**src/rtl/vga_pkg.sv**
```systemverilog
// Shared VGA timing definitions: named mode constant sets and small helpers
// used by the timing generator and its alignment delay line.
package vga_pkg;

  typedef struct packed {
    int h_sync;
    int h_back;
    int h_active;
    int h_front;
    int v_sync;
    int v_back;
    int v_active;
    int v_front;
  } vga_timing_t;

  localparam vga_timing_t VGA_1280X1024_60 = '{
    h_sync: 112, h_back: 248, h_active: 1280, h_front: 48,
    v_sync: 3,   v_back: 38,  v_active: 1024, v_front: 1
  };

  localparam vga_timing_t VGA_640X480_60 = '{
    h_sync: 96, h_back: 48, h_active: 640, h_front: 16,
    v_sync: 2,  v_back: 33, v_active: 480, v_front: 10
  };

  localparam int PIPE_MIN = 1;
  localparam int PIPE_MAX = 4;

  function automatic int span_total(input int sync_w, input int back_w,
                                    input int active_w, input int front_w);
    return sync_w + back_w + active_w + front_w;
  endfunction

endpackage

```
**src/rtl/vga_delay_line.sv**
```systemverilog
// Enable-gated shift register with asynchronous active-low clear; aligns
// sync and data-enable flags with the pixel-source read latency.
module vga_delay_line #(
  parameter int W     = 1,
  parameter int DEPTH = 1
) (
  input  logic         clk,
  input  logic         rst_n,
  input  logic         ce,
  input  logic [W-1:0] din,
  output logic [W-1:0] dout
);

  logic [W-1:0] stage_q [DEPTH];
  logic [W-1:0] stage_d [DEPTH];

  always_comb begin
    stage_d = stage_q;
    if (ce) begin
      stage_d[0] = din;
      for (int i = 1; i < DEPTH; i++) begin
        stage_d[i] = stage_q[i-1];
      end
    end
  end

  always_ff @(posedge clk or negedge rst_n) begin
    if (!rst_n) begin
      for (int i = 0; i < DEPTH; i++) begin
        stage_q[i] <= '0;
      end
    end else begin
      stage_q <= stage_d;
    end
  end

  assign dout = stage_q[DEPTH-1];

endmodule

```
**src/rtl/vga_timing_gen.sv**
```systemverilog
// VGA raster timing generator: h/v counters, pixel requests, and sync/de/colour
// outputs aligned to a pixel source with PIPE enabled cycles of read latency.
module vga_timing_gen
  import vga_pkg::*;
#(
  parameter int H_SYNC   = VGA_1280X1024_60.h_sync,
  parameter int H_BACK   = VGA_1280X1024_60.h_back,
  parameter int H_ACTIVE = VGA_1280X1024_60.h_active,
  parameter int H_FRONT  = VGA_1280X1024_60.h_front,
  parameter int V_SYNC   = VGA_1280X1024_60.v_sync,
  parameter int V_BACK   = VGA_1280X1024_60.v_back,
  parameter int V_ACTIVE = VGA_1280X1024_60.v_active,
  parameter int V_FRONT  = VGA_1280X1024_60.v_front,
  parameter bit SYNC_POL = 1'b0,
  parameter int PIPE     = 2,
  parameter int CNT_W    = 12
) (
  input  logic             clk,
  input  logic             rst,
  input  logic             ce,
  output logic             req_valid,
  output logic [CNT_W-1:0] req_x,
  output logic [CNT_W-1:0] req_y,
  input  logic [11:0]      pix_rgb,
  output logic [3:0]       O_red,
  output logic [3:0]       O_green,
  output logic [3:0]       O_blue,
  output logic             hs,
  output logic             vs,
  output logic             de,
  output logic             frame_start,
  output logic             line_start
);

  localparam int H_TOTAL = span_total(H_SYNC, H_BACK, H_ACTIVE, H_FRONT);
  localparam int V_TOTAL = span_total(V_SYNC, V_BACK, V_ACTIVE, V_FRONT);
  localparam longint CNT_RANGE = longint'(1) << CNT_W;

  if (longint'(H_TOTAL) > CNT_RANGE) begin : g_h_total_chk
    $error("vga_timing_gen: H_TOTAL does not fit in CNT_W bits");
  end
  if (longint'(V_TOTAL) > CNT_RANGE) begin : g_v_total_chk
    $error("vga_timing_gen: V_TOTAL does not fit in CNT_W bits");
  end
  if (PIPE < PIPE_MIN || PIPE > PIPE_MAX) begin : g_pipe_chk
    $error("vga_timing_gen: PIPE must be within 1..4");
  end

  typedef logic [CNT_W-1:0] cnt_t;
  typedef logic [CNT_W:0]   ext_t;

  localparam cnt_t H_LAST   = cnt_t'(H_TOTAL - 1);
  localparam cnt_t V_LAST   = cnt_t'(V_TOTAL - 1);
  localparam cnt_t H_ORG    = cnt_t'(H_SYNC + H_BACK);
  localparam cnt_t V_ORG    = cnt_t'(V_SYNC + V_BACK);
  localparam cnt_t CNT_ONE  = cnt_t'(1);
  localparam ext_t H_ACT_LO = ext_t'(H_SYNC + H_BACK);
  localparam ext_t H_ACT_HI = ext_t'(H_SYNC + H_BACK + H_ACTIVE);
  localparam ext_t V_ACT_LO = ext_t'(V_SYNC + V_BACK);
  localparam ext_t V_ACT_HI = ext_t'(V_SYNC + V_BACK + V_ACTIVE);
  localparam ext_t H_SYNC_E = ext_t'(H_SYNC);
  localparam ext_t V_SYNC_E = ext_t'(V_SYNC);

  cnt_t        h_cnt_q, h_cnt_d;
  cnt_t        v_cnt_q, v_cnt_d;
  ext_t        h_ext, v_ext;
  logic        h_vis, v_vis, hsync_on, vsync_on;
  logic [2:0]  align_out;
  logic        hs_p, vs_p, de_p;
  logic        hs_on_q, hs_on_d, vs_on_q, vs_on_d, de_q, de_d;
  logic [11:0] rgb_q, rgb_d;

  always_comb begin
    h_cnt_d = h_cnt_q;
    v_cnt_d = v_cnt_q;
    if (ce) begin
      if (h_cnt_q == H_LAST) begin
        h_cnt_d = '0;
        v_cnt_d = (v_cnt_q == V_LAST) ? '0 : v_cnt_q + CNT_ONE;
      end else begin
        h_cnt_d = h_cnt_q + CNT_ONE;
      end
    end
  end

  // Counters compared one bit wider so an active region ending exactly at
  // 2^CNT_W still has a representable exclusive upper bound.
  assign h_ext    = {1'b0, h_cnt_q};
  assign v_ext    = {1'b0, v_cnt_q};
  assign h_vis    = (h_ext >= H_ACT_LO) && (h_ext < H_ACT_HI);
  assign v_vis    = (v_ext >= V_ACT_LO) && (v_ext < V_ACT_HI);
  assign hsync_on = h_ext < H_SYNC_E;
  assign vsync_on = v_ext < V_SYNC_E;

  // req_valid is a pure valid with no ready: the pixel source cannot stall and
  // must present the matching pix_rgb exactly PIPE enabled cycles later.
  assign req_valid   = rst && h_vis && v_vis;
  assign req_x       = req_valid ? (h_cnt_q - H_ORG) : '0;
  assign req_y       = req_valid ? (v_cnt_q - V_ORG) : '0;
  assign line_start  = rst && ce && (h_cnt_q == '0);
  assign frame_start = line_start && (v_cnt_q == '0);

  vga_delay_line #(
    .W     (3),
    .DEPTH (PIPE)
  ) u_align (
    .clk   (clk),
    .rst_n (rst),
    .ce    (ce),
    .din   ({hsync_on, vsync_on, req_valid}),
    .dout  (align_out)
  );

  assign {hs_p, vs_p, de_p} = align_out;

  // Final stage: the PIPE-delayed request flag gates the returning pixel,
  // giving PIPE+1 total latency for colour and control alike.
  always_comb begin
    hs_on_d = hs_on_q;
    vs_on_d = vs_on_q;
    de_d    = de_q;
    rgb_d   = rgb_q;
    if (ce) begin
      hs_on_d = hs_p;
      vs_on_d = vs_p;
      de_d    = de_p;
      rgb_d   = de_p ? pix_rgb : 12'h000;
    end
  end

  always_ff @(posedge clk or negedge rst) begin
    if (!rst) begin
      h_cnt_q <= '0;
      v_cnt_q <= '0;
      hs_on_q <= 1'b0;
      vs_on_q <= 1'b0;
      de_q    <= 1'b0;
      rgb_q   <= '0;
    end else begin
      h_cnt_q <= h_cnt_d;
      v_cnt_q <= v_cnt_d;
      hs_on_q <= hs_on_d;
      vs_on_q <= vs_on_d;
      de_q    <= de_d;
      rgb_q   <= rgb_d;
    end
  end

  assign hs      = hs_on_q ? SYNC_POL : ~SYNC_POL;
  assign vs      = vs_on_q ? SYNC_POL : ~SYNC_POL;
  assign de      = de_q;
  assign O_red   = rgb_q[11:8];
  assign O_green = rgb_q[7:4];
  assign O_blue  = rgb_q[3:0];

endmodule

```
**config.mk**
```make
export PLATFORM = ihp-sg13g2
export DESIGN_NAME = vga_timing_gen
export DESIGN_NICKNAME = d
export VERILOG_FILES = /design/src/rtl/vga_pkg.sv /design/src/rtl/vga_delay_line.sv /design/src/rtl/vga_timing_gen.sv
export SDC_FILE = /design/constraint.sdc
export NUM_CORES = 1
export LEC_CHECK = 0
export ABC_CLOCK_PERIOD_IN_PS = 1600
export BUFFER_PORTS_ARGS = -buffer_cell sg13g2_buf_4
export CAP_MARGIN = 30
export CORE_MARGIN = 30
export CORE_UTILIZATION = 56
export CTS_CLUSTER_SIZE = 5
export DETAILED_ROUTE_END_ITERATION = 8
export PLACE_DENSITY = 0.82
export SLEW_MARGIN = 20
export SYNTH_ARGS = -nofsm -noshare
export SYNTH_HDL_FRONTEND = slang
export SYNTH_SLANG_ARGS = --single-unit
```
**constraint.sdc**
```tcl
create_clock -name clk -period 1.6 [get_ports clk]
set_input_delay 0 -clock clk [delete_from_list [all_inputs] [get_ports clk]]
set_output_delay 0 -clock clk [all_outputs]
set_load 0.03 [all_outputs]
```
==> impl_metrics.ini, run 1 <==
[floorplan]
initial_utilization_pct = 58.90
chipHeight_um = 150.8
die_x_um = 150.8
rows = 23
io_pins = 57
tapCellCount = 0
core_area_um2 = 7845
die-area_um2 = 22750

[pwr]
powerDensity_nw_per_um2 = 430.3
p_leak_nw = 175.4
ir_worst_vdd_mv = 3.953
power_mw = 2.475

[layout]
drive_above_1_share_pct = 19.95
nets = 395
antenna_cells = 0
fill_cells = 342
area_growth_pct = 24.46

[routing]
metal3WireLength_um = 4411
drt-initial-drc-count = 126
wl_metal4_um = 302
drc = 0
routed_wl_um = 10080
ant_nets = 0
metal2_length_um = 5360
vias = 2289
detail_route.wl_per_cell_um = 26.45
viasPerCell = 6.008
firstDrtPassIters = 4

[setup_path]
crit_buf_inv = 3
arrival_ns = 1.52
reg2reg_setup_slack_ns = 0.23
cp_max_fo = 7
path_cells = nor4_1, or2_1, a221oi_1, nand3_1, buf_4, buf_2, nor2b_1, buf_4
start_kind = flip-flop
path_class = reg2out
r2r_start = v_cnt_q[2]$_DFFE_PN0P_
r2r_cells = 5
worstSetupEndpointType = primary output
crit_top_cell = buf_4
worst_path_largest_cell_delay_ns = 0.25
r2r_end = v_cnt_q[11]$_DFFE_PN0P_
critPathRequiredTime_ns = 1.60
cp_slowest_cell = dfrbpq_1
cp_top_family = simple AND/OR/NAND/NOR gates

[synth]
avgSynthCellArea_um2 = 15.94
yosys-top-cells-area = dfrbpq_1 48%, xnor2_1 6.0%, o21ai_1 5.9%
postSynthCellCount = 290
yosys_register_bits = 45
yosysUniqueCellTypes = 32
yosys_warnings = 1
synth_top_area_cell = dfrbpq_1
yosysTopAreaCellShare_pct = 47.70
synth_commonest_cells = 45 x dfrbpq_1, 30 x o21ai_1, 28 x inv_1
synth_ff_type = dfrbpq_1
ys_seq_area_share_pct = 47.70
synth_most_common_cell = dfrbpq_1
netlist_area_um2 = 4621

[hold_path]
hp-start = ce
min_to = u_align.stage_q[3]$_DFFE_PN0P_
min_path_cells = 3
hold_class = in2reg

[grt]
grt_pass1_vias = 2256
antenna_found_initial = 0
grt_max_degree = 9
grt_pass1_wl_um = 14670
track_usage_pct = 5.928
gr-total-overflow = 0

[timing]
finalCriticalPeriod_ns = 1.516
drv_fanout = 0
finalCritPeriodShare_pct = 94.75
tightest_slew_ns = 0.2790
max_slew_margin_pct = 88.87
finalMaxSlewViolations = 0
final_hold_viol_count = 0
clock_skew_ns = 0.01194
fmax_mhz = 659.6
final-setup-viol-count = 0
tns_ns = 0

[placed_design]
portBuffers = 53
dp_hpwl_um = 7515
gp_routability_congestion = 0.5376

[clock_network]
worstSkewPairLatency_ns = 0.23
htreeDepth = 3
cts_root_buffer = buf_4
ctsLongestPathBuffers = 2
cts-buffers-inserted = 9
path_clk_slew_ns = 0.06
cts_tree = done
clkSinkCount = 45

[flow_run]
maxCapViolCount = 0

[run_status]
status = complete, no violations
==> worst max-delay path by stage <==
stage / end / depth (start not counted) / slack [ns] / from
after floorplan: req_y[5] / 8 / 0.34 / h_cnt_q[3]$_DFFE_PN0P_
after global placement: v_cnt_q[11]$_DFFE_PN0P_ / 5 / 0.31 / v_cnt_q[2]$_DFFE_PN0P_
after detailed placement: req_y[8] / 8 / 0.23 / h_cnt_q[4]$_DFFE_PN0P_
after CTS: req_x[6] / 8 / 0.004 / v_cnt_q[4]$_DFFE_PN0P_
after global routing: req_y[9] / 8 / -0.03 / v_cnt_q[1]$_DFFE_PN0P_
final: req_y[8] / 8 / 0.08 / v_cnt_q[1]$_DFFE_PN0P_
==> routing by layer <==
metal | GRT usage [%] | up-vias | part of all wire, %
Metal1 | - | 1189 | -
Metal2 | 15.20 | 1043 | 53
Metal3 | 9.163 | 55 | 44
Metal4 | 0.04096 | 2 | 3.0
Metal5 | 0 | - | 0.050
==> registers in the layout, summed over array words and instances, names as in the netlist <==
register	cells
de	1
h_cnt_q	12
hs_on_q	1
rgb_q	12
u_align.dout	3
u_align.stage_q	3
v_cnt_q	12
vs_on_q	1
==> where the power goes <==
| group | internal (mW) | switching (mW) | total [mW] |
|---|---|---|---|
| Sequential | 1.64 | 0.0677 | 1.71 |
| Clock | 0.213 | 0.256 | 0.469 |
| Combinational | 0.138 | 0.156 | 0.293 |
==> worst register-to-register path, delay by kind of cell (launching register included) <==
family	cells	stage delay, ns
simple gates	3	0.74
flops	1	0.22
buf+inv	1	0.19
xor+xnor	1	0.10
==> timing repair <==
item                                    4_1_cts  5_1_grt
setup buffers                                 2        3
pin swaps                                     2        4
endpoints found under the setup margin        7       16
gates resized for setup                       0       10
hold buffers                                 13        0
hold endpoints to repair                     17        0
==> kinds of logic (layout without fill, tap and decap cells) <==
kind of cell	Yosys count	count (layout)	share of synthesized area (%)
AO/OA/AOI/OAI	43	43	8.792
XOR/XNOR	25	25	7.853
buffers and inverters	51	140	9.737
flip-flops	45	45	47.70
multiplexers	4	4	1.571
other	1	3	0.1571
AND/OR/NAND/NOR	121	121	24.19
==> metrics by stage <==
step	std cells	utilization [%]	area, um^2	hold slack, ns	setup WS [ns]
6_report	381	73.31	5752	0.02354	0.08397
3_3_place_gp	351	67.88	5325	0.1699	0.3051
5_1_grt	381	73.31	5752	0.01705	-0.03411
4_1_cts	378	72.64	5699	0.005787	0.004333
2_1_floorplan	292	-	4636	0.09701	0.3426
3_5_place_dp	351	67.88	5325	0.1739	0.2269
==> cell usage in the layout (no fill, tap or decap), types with 5 or more instances in the layout <==
cell type      netlist  final
and4_1               5      5
nor4_1               5      5
xnor2_1             19     19
or2_1                5      5
dfrbpq_1            45     41
nor2b_1              7      7
buf_4                6     63
dlygate4sd3_1        0     13
a21oi_1              8      8
inv_1               28     31
nand2_1             16     16
buf_1                9     30
nand3_1             25     25
xor2_1               6      6
nor2_1              24     23
nand4_1              8      8
nor3_1              12     10
o21ai_1             30     30
==> cell type report <==
class / instances / area (um^2) / share of cell area [%]
clock buffer: 9 / 130.6 / 2.271
clock inverter: 3 / 16.33 / 0.2839
inverter: 28 / 152.4 / 2.650
multi-input combinational: 193 / 1978 / 34.38
sequential: 45 / 2212 / 38.45
tie: 3 / 21.77 / 0.3785
timing repair buffer: 100 / 1241 / 21.58
(Power assumes the default switching activity.)
==> run 2: changes to the inputs <==
--- a/config.mk
+++ b/config.mk
@@ -9,10 +9,10 @@
 export BUFFER_PORTS_ARGS = -buffer_cell sg13g2_buf_4
 export CAP_MARGIN = 30
 export CORE_MARGIN = 30
-export CORE_UTILIZATION = 56
+export CORE_UTILIZATION = 50
 export CTS_CLUSTER_SIZE = 5
 export DETAILED_ROUTE_END_ITERATION = 8
-export PLACE_DENSITY = 0.82
+export PLACE_DENSITY = 0.75
 export SLEW_MARGIN = 20
 export SYNTH_ARGS = -nofsm -noshare
 export SYNTH_HDL_FRONTEND = slang
==> run 2 against run 1 <==
Via count grew 1.3%. Die area grew 7.2%. Final area grew 0.85%. Core utilization shrank 9.1 points. Worst hold slack gained 0.26 ns. Combinational power grew 9.6%. Critical path depth is the same. Maximum frequency shrank 4.8%.
==> impl_metrics.ini, run 2 (synthesis gave the netlist of run 1 again) <==
[run_status]
status = complete, no violations

[routing]
ant_nets = 0
vias = 2318
detail_route.wl_per_cell_um = 25.95
firstDrtPassIters = 5
drc = 0
viasPerCell = 6.036
routed_wl_um = 9963
drt-initial-drc-count = 121

[layout]
mostFrequentLayoutCells = 63 x buf_4, 41 x dfrbpq_1, 31 x inv_1
final_common_cell = buf_4
drive_above_1_share_pct = 21.35
area_growth_pct = 25.52
nets = 398
final_util_pct = 64.26
antenna_cells = 0
largest_registers = h_cnt_q (12), rgb_q (12), v_cnt_q (12)

[timing]
finalCriticalPeriod_ns = 1.592
max_slew_margin_pct = 80.66
fmax_mhz = 628.0
final-setup-viol-count = 0
finalCritPeriodShare_pct = 99.52
finalMaxSlewViolations = 0
clock_skew_ns = 0.007475
drv_fanout = 0
tns_ns = 0
tightest_slew_ns = 0.4849
final_hold_viol_count = 0

[setup_path]
start_kind = flip-flop
path_class = reg2out
worstSetupEndpointType = primary output
reg2reg_setup_slack_ns = 0.22
r2r_cells = 7
r2r_end = u_align.stage_q[3]$_DFFE_PN0P_
arrival_ns = 1.59
path_cells = o21ai_1, o21ai_1, a221oi_1, nand3_1, buf_2, buf_2, nor2_1, buf_4
r2r_start = h_cnt_q[4]$_DFFE_PN0P_
cp_slowest_cell = a221oi_1
worst_path_largest_cell_delay_ns = 0.23
critPathRequiredTime_ns = 1.60
crit_buf_inv = 3
cp_max_fo = 6
cp_top_family = compound AO/OA/AOI/OAI gates

[pwr]
p_leak_nw = 246.1
powerDensity_nw_per_um2 = 428.5
ir_worst_vdd_mv = 4.760

[grt]
track_usage_pct = 5.489
grt_max_degree = 9
antenna_found_initial = 0
grt_pass1_vias = 2337
gr-total-overflow = 0
grt_pass1_wl_um = 14990

[placed_design]
gp_routability_congestion = 0.5031
portBuffers = 53
dp_hpwl_um = 7611

[clock_network]
cts_tree = done
cts_root_buffer = buf_4
ctsLongestPathBuffers = 2
path_clk_slew_ns = 0.05
htreeDepth = 3
cts-buffers-inserted = 9
clkSinkCount = 45
worstSkewPairLatency_ns = 0.23

[hold_path]
hold_class = reg2reg
min_path_cells = 1
min_to = h_cnt_q[2]$_DFFE_PN0P_
hp-start = h_cnt_q[2]$_DFFE_PN0P_

[floorplan]
rows = 25
chipHeight_um = 156.1
io_pins = 57
die_x_um = 156.1
core_area_um2 = 9027
tapCellCount = 0
initial_utilization_pct = 51.20
die-area_um2 = 24380

[flow_run]
maxCapViolCount = 0
==> run 2: power by group <==
part	internal (mW)	switching, mW
sequential	1.65	0.0605
combinational	0.149	0.173
clock	0.212	0.246
==> run 2: worst register-to-register path: cells and delay by family (launching register included) <==
family / cells / stage delay (ns)
AO/OA/AOI/OAI: 4 / 0.64
buffers and inverters: 2 / 0.24
flip-flops: 1 / 0.20
AND/OR/NAND/NOR: 1 / 0.16
==> run 2: worst max path at each step <==
stage | depth (start not counted) | end | slack (ns) | start
after floorplan | 8 | req_y[5] | 0.34 | h_cnt_q[3]$_DFFE_PN0P_
after global placement | 8 | req_y[4] | 0.26 | h_cnt_q[4]$_DFFE_PN0P_
after detailed placement | 8 | req_y[4] | 0.19 | h_cnt_q[4]$_DFFE_PN0P_
after CTS | 8 | req_x[4] | 0.02 | h_cnt_q[4]$_DFFE_PN0P_
after global routing | 8 | req_y[4] | -0.07 | h_cnt_q[4]$_DFFE_PN0P_
final | 8 | req_y[4] | 0.008 | h_cnt_q[4]$_DFFE_PN0P_
==> run 2: stage by stage <==
stage	hold slack, ns	cell area [um^2]	total power [mW]	std cells	setup WS [ns]
3_3_place_gp	0.1660	5325	1.983	352	0.2607
2_1_floorplan	0.09701	4636	1.919	292	0.3426
3_5_place_dp	0.1723	5325	1.994	352	0.1931
6_report	0.2803	5801	2.486	384	0.007719
5_1_grt	0.2908	5801	2.579	384	-0.07043
4_1_cts	0.2847	5719	2.478	380	0.01901
==> run 2: cell type report <==
class	count	area, um^2
timing repair buffer	103	1277
clock inverter	3	16.33
tie	3	21.77
sequential	45	2212
multi-input combinational	193	1990
inverter	28	152.4
fill	442	3226
clock buffer	9	130.6
==> run 2: timing repair <==
| action | 4_1_cts | 5_1_grt |
|---|---|---|
| cloned | 0 | 0 |
| resized for setup | 1 | 16 |
| hold buffers | 14 | 0 |
| endpoints found under the hold margin | 18 | 0 |
| setup buffers | 2 | 5 |
| setup endpoints to repair | 14 | 21 |
| pin swaps | 2 | 5 |
==> run 2: routing by layer <==
| metal | global-route usage (%) | routed length (um) | up-vias |
|---|---|---|---|
| Metal2 | 13.98 | 5178 | 1058 |
| Metal5 | 0 | 7 | - |
| Metal1 | - | - | 1191 |
| Metal4 | 0 | 394 | 2 |
| Metal3 | 8.579 | 4383 | 67 |
==> run 3: changes to the inputs <==
--- a/config.mk
+++ b/config.mk
@@ -9,10 +9,9 @@
 export BUFFER_PORTS_ARGS = -buffer_cell sg13g2_buf_4
 export CAP_MARGIN = 30
 export CORE_MARGIN = 30
-export CORE_UTILIZATION = 50
+export CORE_UTILIZATION = 35
 export CTS_CLUSTER_SIZE = 5
 export DETAILED_ROUTE_END_ITERATION = 8
-export PLACE_DENSITY = 0.75
 export SLEW_MARGIN = 20
 export SYNTH_ARGS = -nofsm -noshare
 export SYNTH_HDL_FRONTEND = slang
==> run 3 against run 2 <==
Clock power grew 0.9%. Maximum frequency grew 9.2%. Worst hold slack gained 0.0045 ns. Critical endpoint is now req_x[4]. Largest cell class unchanged. Largest power group unchanged.
==> impl_metrics.ini, run 3 (synthesis gave the netlist of run 1 again) <==
[clock_network]
clkSinkCount = 45
ctsLongestPathBuffers = 2
worstSkewPairLatency_ns = 0.23
cts-buffers-inserted = 9
cts_tree = done
htreeDepth = 3
path_clk_slew_ns = 0.05
cts_root_buffer = buf_4

[setup_path]
critPathRequiredTime_ns = 1.60
r2r_cells = 6
cp_max_fo = 8
r2r_end = v_cnt_q[6]$_DFFE_PN0P_
arrival_ns = 1.46
path_class = reg2out
reg2reg_setup_slack_ns = 0.25
path_cells = buf_1, nor2_1, o21ai_1, a221oi_1, nand3_1, buf_2, buf_2, a21oi_1, buf_4
worst_path_largest_cell_delay_ns = 0.19
worstSetupEndpointType = primary output
r2r_start = h_cnt_q[9]$_DFFE_PN0P_
cp_slowest_cell = dfrbpq_1
start_kind = flip-flop
crit_top_cell = buf_2

[grt]
gr-total-overflow = 0
grt_pass1_wl_um = 15220
grt_pass1_vias = 2394
track_usage_pct = 4.343
grt_max_degree = 9
antenna_found_initial = 0

[timing]
tightest_slew_ns = 0.2534
tns_ns = 0
finalCritPeriodShare_pct = 91.16
max_slew_margin_pct = 89.90
hold_ws_ns = 0.2848
clock_skew_ns = 0.004572
fmax_mhz = 685.6
finalMaxSlewViolations = 0
rsz0062_at_grt = false
final_hold_viol_count = 0
drv_fanout = 0
final-setup-viol-count = 0
finalCriticalPeriod_ns = 1.459

[layout]
fin_area_um2 = 5788
area_growth_pct = 25.25
mostFrequentLayoutCells = 62 x buf_4, 40 x dfrbpq_1, 32 x buf_1
nets = 399
final_common_cell = buf_4
largest_registers = h_cnt_q (12), rgb_q (12), v_cnt_q (12)
drive_above_1_share_pct = 20.26
antenna_cells = 0

[flow_run]
maxCapViolCount = 0

[floorplan]
die_x_um = 174.9
die-area_um2 = 30590
io_pins = 57
chipHeight_um = 174.9
tapCellCount = 0
core_area_um2 = 12950
initial_utilization_pct = 35.67
rows = 30

[routing]
firstDrtPassIters = 4
drc = 0
drt-initial-drc-count = 104
viasPerCell = 5.979
ant_nets = 0
vias = 2302
detail_route.wl_per_cell_um = 25.06
routed_wl_um = 9650

[placed_design]
dp_hpwl_um = 7560
gp_routability_congestion = 0.5461
portBuffers = 53
place_area_um2 = 5334

[pwr]
p_leak_nw = 481.5
ir_worst_vdd_mv = 3.895
power_mw = 2.481
powerDensity_nw_per_um2 = 428.7

[hold_path]
min_path_cells = 1
min_to = h_cnt_q[2]$_DFFE_PN0P_
hold_class = reg2reg
hp-start = h_cnt_q[2]$_DFFE_PN0P_

[run_status]
status = complete, no violations
run 3: cell count changes in the layout (fill, tap and decap cells not counted):
cell,previous run,this run
a21oi_1,7,8
a21oi_2,1,0
buf_1,29,32
buf_2,6,5
buf_4,63,62
dfrbpq_1,41,40
dfrbpq_2,4,5
nor2_1,21,23
nor2_2,4,2
run 3: worst max path at each step:
stage,slack [ns],to,cells after the start,from
after detailed placement,0.22,req_x[2],8,h_cnt_q[4]$_DFFE_PN0P_
after floorplan,0.34,req_y[5],8,h_cnt_q[3]$_DFFE_PN0P_
after global placement,0.27,req_x[4],8,h_cnt_q[4]$_DFFE_PN0P_
after global routing,0.008,req_x[4],8,h_cnt_q[6]$_DFFE_PN0P_
final,0.14,req_x[4],9,h_cnt_q[7]$_DFFE_PN0P_
after CTS,0.006,req_x[4],8,v_cnt_q[6]$_DFFE_PN0P_
run 3: repair_timing:
action,CTS,global route
hold endpoints to repair,19,0
hold buffers,14,0
setup endpoints to repair,12,21
setup buffers,1,5
pin swaps,1,4
resized for setup,1,11
run 3: cell type report:
class / count / area, um^2
timing repair buffer: 104 / 1276
inverter: 28 / 152.4
multi-input combinational: 193 / 1978
clock buffer: 9 / 130.6
clock inverter: 3 / 16.33
sequential: 45 / 2214
fill: 795 / 7167
tie: 3 / 21.77
run 3: report_power, final:
group          internal [mW]  switching [mW]  total (mW)
Clock                  0.212           0.251       0.463
Sequential              1.65          0.0667        1.71
Combinational          0.145           0.160       0.306
Total                   2.00           0.478        2.48
run 3: worst max-delay path, delay by kind of cell, from the launching register on:
kind | cells | cell delay [ns]
and+or+nand+nor | 2 | 0.24
AOI/OAI and AO/OA | 3 | 0.30
DFF | 1 | 0.19
buffers and inverters | 4 | 0.50
run 3: metal layers:
| metal | track usage [%] | vias to the layer above | wire [um] |
|---|---|---|---|
| Metal5 | 0 | - | 21 |
| Metal4 | 0 | 3 | 148 |
| Metal3 | 7.812 | 28 | 4816 |
| Metal2 | 9.735 | 1076 | 4664 |
| Metal1 | - | 1195 | - |
run 3: metrics by stage:
step	utilization, %	std cells	setup WS [ns]
3_5_place_dp	41.18	353	0.2155
5_1_grt	44.68	385	0.008412
2_1_floorplan	-	292	0.3426
3_3_place_gp	41.18	353	0.2714
4_1_cts	44.19	380	0.006063
6_report	44.68	385	0.1415
